## src/rtl/ex_stage_pipe.sv

```systemverilog
// Pipelined execute stage: B-operand select, ALU with NZVC flags, PC-relative branch
// target, one registered output stage with valid/ready handshake and flush.
module ex_stage_pipe #(
    parameter int unsigned WIDTH    = 64,
    parameter int unsigned BR_SHIFT = 2
) (
    input  logic             clk,
    input  logic             reset,
    input  logic             in_valid,
    output logic             in_ready,
    input  logic [WIDTH-1:0] read_data1,
    input  logic [WIDTH-1:0] read_data2,
    input  logic [WIDTH-1:0] pc,
    input  logic [WIDTH-1:0] imm_ext,
    input  logic [WIDTH-1:0] br_offset,
    input  logic [2:0]       alu_op,
    input  logic             alu_src,
    input  logic             set_flags,
    input  logic             flush,
    output logic             out_valid,
    input  logic             out_ready,
    output logic [WIDTH-1:0] alu_result,
    output logic [WIDTH-1:0] store_data,
    output logic [WIDTH-1:0] branch_target,
    output logic [3:0]       flags
);

    typedef enum logic [2:0] {
        OP_PASS = 3'b000,
        OP_ADD  = 3'b010,
        OP_SUB  = 3'b011,
        OP_AND  = 3'b100,
        OP_OR   = 3'b101,
        OP_XOR  = 3'b110
    } alu_op_e;

    alu_op_e          op;
    logic [WIDTH-1:0] b_op;
    logic [WIDTH-1:0] b_add;
    logic [WIDTH:0]   sum;
    logic [WIDTH-1:0] res;
    logic [WIDTH-1:0] target;
    logic             cin;
    logic             n_f, z_f, v_f, c_f;
    logic             accept;

    assign op       = alu_op_e'(alu_op);
    assign in_ready = !out_valid || out_ready;
    assign accept   = in_valid && in_ready;
    assign target   = pc + (br_offset << BR_SHIFT);

    // Subtract shares the adder as A + ~B + 1, so C is the no-borrow carry.
    always_comb begin
        b_op  = alu_src ? imm_ext : read_data2;
        cin   = (op == OP_SUB);
        b_add = cin ? ~b_op : b_op;
        sum   = {1'b0, read_data1} + {1'b0, b_add} + {{WIDTH{1'b0}}, cin};
        res   = '0;
        v_f   = 1'b0;
        c_f   = 1'b0;
        case (op)
            OP_PASS: res = b_op;
            OP_ADD, OP_SUB: begin
                res = sum[WIDTH-1:0];
                c_f = sum[WIDTH];
                v_f = (read_data1[WIDTH-1] == b_add[WIDTH-1]) &&
                      (res[WIDTH-1] != read_data1[WIDTH-1]);
            end
            OP_AND:  res = read_data1 & b_op;
            OP_OR:   res = read_data1 | b_op;
            OP_XOR:  res = read_data1 ^ b_op;
            default: res = '0;
        endcase
        n_f = res[WIDTH-1];
        z_f = (res == '0);
    end

    always_ff @(posedge clk) begin
        if (reset) begin
            out_valid     <= 1'b0;
            alu_result    <= '0;
            store_data    <= '0;
            branch_target <= '0;
            flags         <= '0;
        end else if (flush) begin
            out_valid <= 1'b0;
        end else if (accept) begin
            out_valid     <= 1'b1;
            alu_result    <= res;
            store_data    <= read_data2;
            branch_target <= target;
            if (set_flags) begin
                flags <= {n_f, z_f, v_f, c_f};
            end
        end else if (out_ready) begin
            out_valid <= 1'b0;
        end
    end

endmodule

```

## config.mk

```make
export PLATFORM = ihp-sg13g2
export DESIGN_NAME = ex_stage_pipe
export DESIGN_NICKNAME = d
export VERILOG_FILES = /design/src/rtl/ex_stage_pipe.sv
export SDC_FILE = /design/constraint.sdc
export NUM_CORES = 1
export LEC_CHECK = 0
export BUFFER_PORTS_ARGS = -buffer_cell sg13g2_buf_2
export CELL_PAD_IN_SITES_DETAIL_PLACEMENT = 1
export CELL_PAD_IN_SITES_GLOBAL_PLACEMENT = 1
export CORE_UTILIZATION = 36
export DETAILED_ROUTE_END_ITERATION = 8
export PLACE_DENSITY = 0.77
export SLEW_MARGIN = 40
export SYNTH_ARGS = -nofsm -noshare
export SYNTH_HDL_FRONTEND = slang
export SYNTH_SLANG_ARGS = --single-unit
```

## constraint.sdc

```tcl
create_clock -name clk -period 4.1 [get_ports clk]
set_input_delay 0.41 -clock clk [delete_from_list [all_inputs] [get_ports clk]]
set_output_delay 0.41 -clock clk [all_outputs]
set_load 0.02 [all_outputs]
```

# After elaboration in Yosys (flattened, before gate mapping)

Index checks and enable logic that the tools add are counted.

Register bits: 197
Input bits: 330
Output and inout port bits: 198
Word-level logic and storage cells: 38

Add/subtract/negate cells: 3
Equal/unequal tests: 7
Multiplexer cells: 7
Bitwise operators: 5
Reduce and logical (&&, ||, !) cells: 11

Operators with widths:

| operator                                            | count |
|---|---|
| one-hot mux 64 bit (5 select lines)                 | 1 |
| two-way mux 64 bit                                  | 2 |
| adder 64 x 64 -> 65 bit                             | 1 |
| adder 65 x 1 -> 65 bit                              | 1 |
| adder 64 bit                                        | 1 |
| AND 64 bit                                          | 1 |
| zero test 64 bit                                    | 1 |
| inverter 64 bit                                     | 1 |
| OR 64 bit                                           | 1 |
| bitwise XOR 64 bit                                  | 1 |
| equality test 3 bit, second input constant          | 3 |
| equality test 3 x 2 -> 1 bit, second input constant | 2 |
| two-way mux 1 bit                                   | 4 |
| OR reduction 2 bit                                  | 2 |
| zero test 3 bit                                     | 1 |
| AND reduction 3 bit                                 | 1 |
| logical AND 1 bit                                   | 2 |
| AND reduction 2 bit                                 | 1 |
| nonzero test 2 bit                                  | 1 |
| equality test 1 bit                                 | 1 |
| zero test 1 bit                                     | 1 |
| logical OR 1 bit                                    | 1 |
| inequality test 1 bit                               | 1 |
| inverter 1 bit                                      | 1 |

# Logic depth before layout (Yosys ltp)

Gate-level depths: netlist of run 1.

Word-level depth: 8
Gate-level depth with buffers: 41
Depth with buffers taken out: 28

# Least setup slack after synthesis of run 1

No wires, ideal clock.

Kind: in2reg
From: in alu_src
To: reg alu_result[58]
Setup time: 126 ps
Arrival time: 4,263 ps
Required time: 3,974 ps
Path slack: -289 ps
Stages on the path: 38
Buffers on the path: 10
Path through: buf_8 buf_16 mux2_1 buf_4 o21ai_1 a221oi_1 a221oi_1 a21o_1 buf_2 a221oi_1 a221oi_1 or4_1 a21oi_2 a21o_1 buf_4 nor3_1 o21ai_1 a22oi_1 [... 2 more ...] buf_8 or2_2 buf_8 a21o_1 a22oi_1 buf_4 nand3_1 nand4_1 buf_4 and2_1 buf_4 o21ai_1 a22oi_1 a21oi_2 mux2_1 nand4_1 a21o_1 a21oi_1

Longest elaborated chain between the ends: 6
Elaborated cells between the ends (all ways): 9
Classes of those cells: add/sub: 2; mux: 3; bitwise: 4

RTL lines:

| item                                  | line | RTL |
|---|---|---|
| start, declared                       | 17   | `input logic alu_src,` |
| two-way mux 64 bit *                  | 54   | `b_op = alu_src ? imm_ext : read_data2;` |
| inverter 64 bit                       | 56   | `b_add = cin ? ~b_op : b_op;` |
| two-way mux 64 bit                    | 56   |  |
| adder 64 x 64 -> 65 bit               | 57   | `sum = {1'b0, read_data1} + {1'b0, b_add} + {{WIDTH{1'b0}}, cin};` |
| adder 65 x 1 -> 65 bit                | 57   |  |
| one-hot mux 64 bit (5 select lines) * | 61   | `case (op)` |
| end signal, assigned                  | 89   | `alu_result <= res;` |
| end, declared                         | 22   | `output logic [WIDTH-1:0] alu_result,` |

Mark *: on every way between the ends. The rest lies on a longest branch, timed or not.
A chain may end at the register's enable or synchronous reset.

# Worst setup path in the final report of run 1

From: in alu_op[2]
To: reg flags[2]

Longest elaborated chain between the ends: 6
Elaborated cells between the ends (all ways): 12
Classes of those cells: add/sub: 2; eq/ne: 5; mux: 2; reduce/logical: 3

RTL lines:

| item                                  | line   | RTL |
|---|---|---|
| start, declared                       | 16     | `input logic [2:0] alu_op,` |
| equality test 3 x 2 -> 1 bit          | 55, 61 |  |
| two-way mux 64 bit                    | 56     |  |
| adder 64 x 64 -> 65 bit               | 57     |  |
| adder 65 x 1 -> 65 bit                | 57     |  |
| one-hot mux 64 bit (5 select lines) * | 61     |  |
| zero test 64 bit *                    | 75     | `z_f = (res == '0);` |
| end signal, assigned                  | 93     | `flags <= {n_f, z_f, v_f, c_f};` |
| end, declared                         | 25     | `output logic [3:0] flags` |

Marked as above.

==> flow_summary.json, run 1 <==
{
  "outcome": "complete, but fails checks",
  "violations": "fanout limit, setup timing",
  "yosysWarnings": 1,
  "hp-start": "flush",
  "dieArea_um2": 162000,
  "cp_common_cell": "o21ai_1",
  "worstReg2RegStart": "out_valid",
  "irDropWorstVdd_v": 0.00505,
  "critPathRequiredTime_ns": 4.30,
  "critical-path-slowest-cell": "or4_1",
  "finalHoldViolCount": 0,
  "worstMarginPinSlew_ns": 0.427,
  "grt_overflow_total": 0,
  "tapCellCount": 0,
  "synth_top_area_share_pct": 19.8,
  "ys_top_cells_by_area": "dfrbpq_1 (20%), a21oi_1 (9.4%), nand2_1 (7.7%), o21ai_1 (7.3%), nor2_1 (6.7%)",
  "path_class": "in -> reg",
  "syn_inst": 4248,
  "grt_pass1_vias": 34459,
  "max_stage_delay_ns": 0.30,
  "power_frac_comb_pct": 35.3,
  "muxShareOfSynthArea_pct": 4.80,
  "grt_max_degree": 17,
  "rows": 96,
  "area_growth_pct": 28.4,
  "dieWidth_um": 403,
  "rrSetupSlack_ns": 0.58,
  "gp_congestion": 0.595,
  "metal3_length_um": 74700,
  "globalRoutemetal4Util_pct": 0.500,
  "hold_buffers": 0,
  "synth_compound_area_share_pct": 24.8,
  "worstPathMaxFanout": 5,
  "drv_slew": 0,
  "setup_ws_ns": -0.494,
  "ys_top_cells_by_count": "nand2_1 (515), a21oi_1 (502), nor2_1 (446)",
  "numCtsBuffers": 49,
  "end_kind": "register",
  "setup_violations": 13,
  "post-route-drc-count": 0,
  "clk_latency_ns": 0.32,
  "clock_path_buffers": 3,
  "synth.distinct_cells": 42,
  "via_per_inst": 6.10,
  "final_util_pct": 46.9,
  "slew_headroom_pct": 83.0,
  "io_pins": 528,
  "grt_pass1_wl_um": 253000,
  "avgSynthCellArea_um2": 11.5,
  "max_freq_mhz": 218,
  "use_metal3_pct": 20.8,
  "fin_area_um2": 62500,
  "pwr_density_cell_nw_per_um2": 131,
  "synth_area_um2": 48700,
  "cts_tree": "done",
  "clk_pin_slew_ns": 0.02,
  "maxCapViolations": 0,
  "hpwlAfterDp_um": 141000,
  "initial_core_util_pct": 36.5,
  "synth-seq-cells": 197,
  "ys.flop_type": "dfrbpq_1",
  "switching_power_mw": 2.50,
  "arrival_ns": 4.79,
  "layout.nets": 6020,
  "fin_crit_sh_pct": 112,
  "diodes": 0,
  "synth-simple-area-share_pct": 30.2,
  "ys_seq_area_share_pct": 19.8,
  "design.core.area_um2": 133000,
  "synth_comb_area_leader": "simple AND/OR/NAND/NOR gates",
  "grt_use_metal2_pct": 32.9,
  "switching_share_pct": 30.5,
  "wl_per_cell_um": 30.3,
  "skew_ns": 0.0259,
  "wl_metal2_um": 88500,
  "hold_path_class": "in -> reg",
  "grtUsageTotal_pct": 13.3,
  "drv_fanout": 1,
  "port_buffers": 525,
  "final_layout_size_suffix_gt1_share_pct": 15.0,
  "internal-power_mw": 5.69,
  "vias": 34701,
  "r2r_cells": 22,
  "startpoint_type": "input pin",
  "min_to": "out_valid",
  "hold_depth": 2,
  "wl_um": 172000,
  "r2r_end": "flags[2]",
  "clockRootBuffer": "buf_16",
  "grt.busiest_layer": "Metal2",
  "p_seq_share_pct": 34.0,
  "ant_nets": 0,
  "clkPwrFrac_pct": 30.8,
  "dieHeight_um": 403,
  "power_mw": 8.20,
  "placed_area_um2": 58400,
  "clkSinkCount": 197,
  "wl_metal4_um": 8970,
  "htreeDepth": 5,
  "rsz0062_at_grt": "yes",
  "fin_crit_ns": 4.59,
  "drt_iter0_drc": 2392,
  "synth-xor-area-share_pct": 8.17,
  "antenna_found_initial": 0,
  "leakage_nw": 4090,
  "synth_area_leader_cell": "dfrbpq_1",
  "synth.most_common_cell": "nand2_1",
  "first_pass_iters": 7
}
-- through the flow --
stage | setup slack, ns | setup TNS [ns] | instances | hold WS (ns)
after global routing | -0.678 | -5.71 | 5693 | 0.0985
after global placement | -0.803 | -7.31 | 5512 | 0.274
after detailed placement | -0.950 | -9.50 | 5512 | 0.288
final | -0.494 | -3.45 | 5693 | 0.235
after CTS | -0.270 | -1.28 | 5671 | 0.139
after floorplan | -0.226 | -0.465 | 4444 | 0.320
-- flip-flops by register name (all words and copies together) (netlist names) --
signal and cells:
alu_result 64, branch_target 64, store_data 64, flags 4, out_valid 1
-- final cells by class --
cell class                 instances  area (um^2)
clock buffer                      49         2220
clock inverter                     5         27.2
fill                           10576        70700
inverter                         126          688
multi-input combinational       3350        33500
sequential                       197         9650
tie                              197         1430
timing repair buffer            1769        15000
-- metal layers --
metal,part of all wire (%),up-vias
Metal1,-,17264
Metal2,51,16163
Metal3,43,1264
Metal4,5.2,10
Metal5,0.051,-
-- repair_timing --
action / in CTS / in global routing
setup endpoints to repair: 12 / 20
resized for setup: 103 / 61
setup buffers: 165 / 39
pin swaps: 99 / 103
cloned: 0 / 0
-- worst max path at each step --
stage | from | to | slack (ns) | cells after the start
final | alu_op[2] | flags[2] | -0.49 | 38
after global routing | alu_op[2] | alu_result[61] | -0.68 | 39
after CTS | alu_op[2] | flags[2] | -0.27 | 34
after detailed placement | alu_src | flags[2] | -0.95 | 33
after global placement | alu_src | flags[2] | -0.80 | 33
after floorplan | alu_src | alu_result[58] | -0.23 | 38
-- cells by family after synthesis --
kind of cell | after synthesis
other | 1
multiplexers | 122
AND/OR/NAND/NOR | 1753
flip-flops | 197
XOR/XNOR | 274
buffers and inverters | 700
AO/OA/AOI/OAI | 1201
-- worst max-delay path, delay by kind of cell --
kind,cells,cell delay [ns]
compound gates,16,1.73
buf+inv,11,1.12
simple gates,10,1.38
xor+xnor,1,0.14
-- power groups by stage --
stage	clock (mW)	sequential [mW]	combinational (mW)
global route	2.65	2.79	3.15
global placement	0	2.80	2.59
detailed placement	0	2.80	2.67
finish	2.52	2.78	2.89
CTS	2.56	2.78	2.79
floorplan	0	2.85	1.70
-- cell usage in the layout, fill, tap and decap left out, drive strengths merged --
cell / count
nand4: 32
nand3b: 22
nand3: 171
and2: 95
and4: 8
nor2: 451
a221oi: 109
o21ai: 394
mux2: 116
nor3: 159
xor2: 53
nand2b: 93
dfrbpq: 197
mux4: 6
or4: 12
nor2b: 62
a21oi: 510
or2: 52
and3: 29
buf: 1818
nor4: 32
tiehi: 197
nand2: 516
a21o: 103
a22oi: 85
or3: 19
xnor2: 221
inv: 131
No activity file was read; power rests on OpenSTA's default activity.
==> run 2, diff against run 1 <==
==> constraint.sdc (replaced) <==
create_clock -name clk -period 4.1 [get_ports clk]
set_input_delay 0.82 -clock clk [delete_from_list [all_inputs] [get_ports clk]]
set_output_delay 0.82 -clock clk [all_outputs]
set_load 0.02 [all_outputs]
==> run 2 against run 1 <==
Effect of this change: the flow still finishes with violations (fanout limit, setup timing); first-iteration DRC count rose by 2.6%; sequential share of layout area fell by 0.26 points; cell count rose by 1.5%; critical endpoint unchanged; largest cell class unchanged; highest routed layer unchanged.
==> flow_summary.json, run 2 (synthesis results as in run 1) <==
{
  "final-seq-area_um2": 9650,
  "mostFrequentLayoutCells": "buf_1 (1140), buf_2 (649), nand2_1 (501), a21oi_1 (457), nor2_1 (420)",
  "max_stage_delay_ns": 0.27,
  "diodes": 0,
  "design.core.area_um2": 133000,
  "setup_ws_ns": -1.09,
  "via_per_inst": 6.13,
  "clk_latency_ns": 0.32,
  "first_pass_iters": 5,
  "clkSinkCount": 197,
  "pwr_density_cell_nw_per_um2": 131,
  "clk_pin_slew_ns": 0.02,
  "switching_share_pct": 30.9,
  "cts_tree": "done",
  "max_freq_mhz": 193,
  "grt_overflow_total": 0,
  "final_util_pct": 47.7,
  "critPathRequiredTime_ns": 4.28,
  "slew_headroom_pct": 81.6,
  "cp_common_cell": "buf_1",
  "multi_input_area_um2": 33700,
  "power_frac_comb_pct": 36.0,
  "final_common_cell": "buf_1",
  "post-route-drc-count": 0,
  "numCtsBuffers": 49,
  "port_buffers": 525,
  "outcome": "complete, but fails checks",
  "area_growth_pct": 30.6,
  "maxCapViolations": 0,
  "dieHeight_um": 403,
  "dieWidth_um": 403,
  "htreeDepth": 5,
  "wl_metal4_um": 10300,
  "initial_core_util_pct": 36.5,
  "end_kind": "register",
  "leakage_nw": 4030,
  "top_regs": "alu_result: 64 flops, branch_target: 64 flops, store_data: 64 flops",
  "grt_pass1_vias": 34919,
  "path_class": "in -> reg",
  "n_fill_cell": 10528,
  "clock_path_buffers": 3,
  "hold_path_class": "reg -> reg",
  "rows": 96,
  "hpwlAfterDp_um": 142000,
  "wl_metal2_um": 90100,
  "p_seq_share_pct": 33.4,
  "wl_um": 175000,
  "fin_crit_ns": 5.19,
  "wl_per_cell_um": 30.3,
  "antenna_found_initial": 0,
  "skew_ns": 0.00981,
  "drt_iter0_drc": 2454,
  "dieArea_um2": 162000,
  "gp_congestion": 0.606,
  "critPathTopFamily": "simple AND/OR/NAND/NOR gates",
  "setup_violations": 21,
  "ant_nets": 0,
  "pre_cts_ws_ns": -1.24,
  "worstPathMaxFanout": 8,
  "startpoint_type": "input pin",
  "layout.nets": 6108,
  "critical-path-slowest-cell": "or4_1",
  "worstMarginPinSlew_ns": 0.462,
  "fin_crit_sh_pct": 127,
  "final_layout_size_suffix_gt1_share_pct": 16.0,
  "violations": "fanout limit, setup timing",
  "grtUsageTotal_pct": 13.3,
  "grt_pass1_wl_um": 253000,
  "hold_buffers": 0,
  "io_pins": 528,
  "arrival_ns": 5.37,
  "finalHoldViolCount": 0,
  "drv_fanout": 1,
  "internal-power_mw": 5.75,
  "metal3_length_um": 74700,
  "clkPwrFrac_pct": 30.5,
  "drv_slew": 0,
  "rsz0062_at_grt": "yes",
  "vias": 35464,
  "tapCellCount": 0,
  "switching_power_mw": 2.57,
  "clockRootBuffer": "buf_16",
  "critPathBufInv": 14,
  "irDropWorstVdd_v": 0.00501,
  "grt_max_degree": 17
}
[run 2: cell count changes in the layout (fill, tap and decap cells not counted), moves of 9 or more]
cell,before,now
nor2_1,432,420
nor2_2,19,31
a21oi_2,37,53
buf_1,1076,1140
buf_2,636,649
buf_8,39,48
a21oi_1,473,457
[run 2: repair_timing]
item / CTS / global route
resized for setup: 81 / 135
pin swaps: 61 / 141
setup endpoints to repair: 24 / 32
setup buffers: 50 / 102
[run 2: worst paths after layout]
check,slack [ns],cells past startpoint,start,to
setup / recovery,-1.09,37,alu_src,flags[2]
hold / removal,0.29,2,branch_target[36],branch_target[36]
setup reg to reg,0.54,22,out_valid,flags[2]
hold reg to reg,0.29,2,branch_target[36],branch_target[36]
[run 2: layer usage]
layer	global-route usage, %	part of all wire [%]
Metal2	32.9	51
Metal3	20.7	43
Metal4	0.585	5.9
Metal5	0.0718	0.18
[run 2: per-stage QoR]
stage	TNS [ns]	instance area [um^2]	power, mW	hold WS (ns)	std cells
floorplan	-2.94	50400	4.56	0.320	4444
global placement	-16.29	59300	5.44	0.281	5594
detailed placement	-21.21	59300	5.53	0.289	5594
CTS	-6.33	62300	8.17	0.296	5695
global route	-15.63	63600	8.72	0.309	5781
finish	-10.97	63600	8.33	0.295	5781
[run 2: area by class of cell]
type / instances / area share (%)
Clock buffer: 49 / 3.50
Clock inverter: 5 / 0.0428
Inverter: 126 / 1.08
Multi-Input combinational cell: 3350 / 53.0
Sequential cell: 197 / 15.2
Tie cell: 197 / 2.25
Timing Repair Buffer: 1857 / 25.0
[run 2: worst register-to-register path, stage delays in order, from the launching register on]
cell	delay, ns
dfrbpq_1	0.18
nor2b_1	0.08
nor3_1	0.18
buf_4	0.17
nand2_1	0.07
a221oi_1	0.10
buf_2	0.13
nand4_1	0.10
buf_1	0.12
nor4_1	0.12
nand3b_1	0.14
or4_1	0.20
or4_1	0.23
nor4_1	0.18
nand4_1	0.19
nor2_1	0.09
nand4_1	0.21
nor4_2	0.16
nand3_1	0.16
or4_1	0.21
nor4_2	0.17
nand4_1	0.13
o21ai_1	0.09
[run 2: power by group through the flow]
stage	logic, mW	clock network, mW	registers (mW)
floorplan	1.71	0	2.85
CTS	2.81	2.58	2.78
detailed placement	2.73	0	2.80
global route	3.26	2.67	2.79
finish	3.00	2.54	2.78
global placement	2.64	0	2.80
==> run 3, diff against run 2 <==
--- a/config.mk
+++ b/config.mk
@@ -9,6 +9,7 @@
 export CELL_PAD_IN_SITES_DETAIL_PLACEMENT = 1
 export CELL_PAD_IN_SITES_GLOBAL_PLACEMENT = 1
 export CORE_UTILIZATION = 36
+export CTS_BUF_LIST = sg13g2_buf_8
 export DETAILED_ROUTE_END_ITERATION = 8
 export PLACE_DENSITY = 0.77
 export SLEW_MARGIN = 40
==> run 3 against run 2 <==
Effect of this change: the flow still finishes with violations (fanout limit, setup timing); global-route usage down 0.16 points; register-to-register slack better by 0.04 ns; setup slack better by 0.24 ns; sequential power about the same; sequential cell count unchanged; combinational power down 1%; clock-buffer cell count unchanged; clock power down 40%; sequential share of layout area up 0.30 points; die area unchanged; worst hold slack worse by 0.0014 ns; routed wire length down 2.2%; critical endpoint unchanged.
==> flow_summary.json, run 3 (synthesis results as in run 1) <==
{
  "gp_congestion": 0.606,
  "htreeDepth": 5,
  "ant_nets": 0,
  "grt_max_degree": 17,
  "io_pins": 528,
  "pre_cts_ws_ns": -1.24,
  "cp_common_cell": "o21ai_1",
  "hold_depth": 2,
  "wl_metal4_um": 9330,
  "clk_pin_slew_ns": 0.03,
  "wl_per_cell_um": 29.8,
  "dieArea_um2": 162000,
  "fin_cells": 5759,
  "power_mw": 7.27,
  "wl_metal2_um": 88300,
  "drv_fanout": 1,
  "final_layout_size_suffix_gt1_share_pct": 16.0,
  "hpwlAfterDp_um": 142000,
  "fin_crit_ns": 4.95,
  "clockRootBuffer": "buf_8",
  "r2r_cells": 22,
  "wl_um": 172000,
  "rsz0062_at_grt": "yes",
  "final_common_cell": "buf_1",
  "violations": "fanout limit, setup timing",
  "rows": 96,
  "dr.max_layer_used": "Metal5",
  "hold_path_class": "reg -> reg",
  "cts_tree": "done",
  "path_class": "in -> reg",
  "outcome": "complete, but fails checks",
  "area_growth_pct": 28.1,
  "pwr_density_cell_nw_per_um2": 117,
  "top_regs": "alu_result: 64 flops, branch_target: 64 flops, store_data: 64 flops",
  "irDropWorstVdd_v": 0.00419,
  "grt_overflow_total": 0,
  "drt_iter0_drc": 2249,
  "fin_crit_sh_pct": 121,
  "antenna_found_initial": 0,
  "max_stage_delay_ns": 0.27,
  "end_kind": "register",
  "layout.nets": 6086,
  "setup_violations": 19,
  "clkSinkCount": 197,
  "skew_ns": 0.0152,
  "arrival_ns": 5.16,
  "first_pass_iters": 5,
  "startpoint_type": "input pin",
  "post-route-drc-count": 0,
  "n_fill_cell": 10672,
  "slew_headroom_pct": 81.4,
  "critical-path-slowest-cell": "or4_1",
  "setup_ws_ns": -0.847,
  "finalHoldViolCount": 0,
  "port_buffers": 525,
  "metal3_length_um": 73600,
  "grtUsageTotal_pct": 13.1,
  "grt_pass1_vias": 34842,
  "worstPathMaxFanout": 6,
  "hold_buffers": 0,
  "clk_latency_ns": 0.36,
  "diodes": 0,
  "rrSetupSlack_ns": 0.58,
  "critPathRequiredTime_ns": 4.32,
  "worstMarginPinSlew_ns": 0.467,
  "vias": 35021,
  "leakage_nw": 4060,
  "dp_cells": 5594,
  "dieWidth_um": 403,
  "dieHeight_um": 403,
  "tapCellCount": 0,
  "mostFrequentLayoutCells": "buf_1 (1118), buf_2 (649), nand2_1 (501), a21oi_1 (461), nor2_1 (415)",
  "via_per_inst": 6.08,
  "numCtsBuffers": 49,
  "clock_path_buffers": 3,
  "max_freq_mhz": 202,
  "drv_slew": 0,
  "initial_core_util_pct": 36.5,
  "grt_pass1_wl_um": 250000,
  "maxCapViolations": 0,
  "design.core.area_um2": 133000
}
-- run 3: layer usage --
layer   GRT usage [%]  vias to the layer above
Metal4          0.554                       18
Metal2           32.4                    16353
Metal3           20.4                     1267
Metal1              -                    17383
Metal5         0.0718                        -
-- run 3: critical path, delay by kind of cell --
family | cells | cell delay (ns)
buffers and inverters | 9 | 0.79
muxes | 2 | 0.41
AOI/OAI and AO/OA | 13 | 1.66
and+or+nand+nor | 13 | 1.47
-- run 3: worst paths after layout --
kind / startpoint / end
worst min-delay path: branch_target[36] / branch_target[36]
worst max register to register: out_valid / flags[2]
worst max-delay path: alu_src / flags[2]
worst min register to register: branch_target[36] / branch_target[36]
-- run 3: layout make-up --
class | instances | area (um^2) | share of cell area, %
Multi-Input combinational cell | 3350 | 33700 | 54.0
Timing Repair Buffer | 1835 | 15700 | 25.2
Sequential cell | 197 | 9650 | 15.5
Tie cell | 197 | 1430 | 2.29
Clock buffer | 49 | 1160 | 1.85
Inverter | 126 | 688 | 1.10
Clock inverter | 5 | 27.2 | 0.0436
-- run 3: through the flow --
stage / hold WS, ns / utilization, % / cell area, um^2 / setup TNS (ns)
floorplan: 0.320 / - / 50400 / -2.94
global placement: 0.281 / 44.5 / 59300 / -16.29
detailed placement: 0.289 / 44.5 / 59300 / -21.21
CTS: 0.297 / 46.0 / 61300 / -6.07
global route: 0.311 / 46.8 / 62400 / -12.38
finish: 0.294 / 46.8 / 62400 / -8.52
-- run 3: repair_timing --
| item | CTS | global route |
|---|---|---|
| setup buffers | 61 | 74 |
| pin swaps | 68 | 132 |
| setup endpoints to repair | 22 | 30 |
| resized for setup | 77 | 139 |
-- run 3: where the power goes --
group	switching [mW]	internal, mW
registers	0.0402	2.74
logic	1.70	1.26
clock network	0.645	0.882
total	2.39	4.88
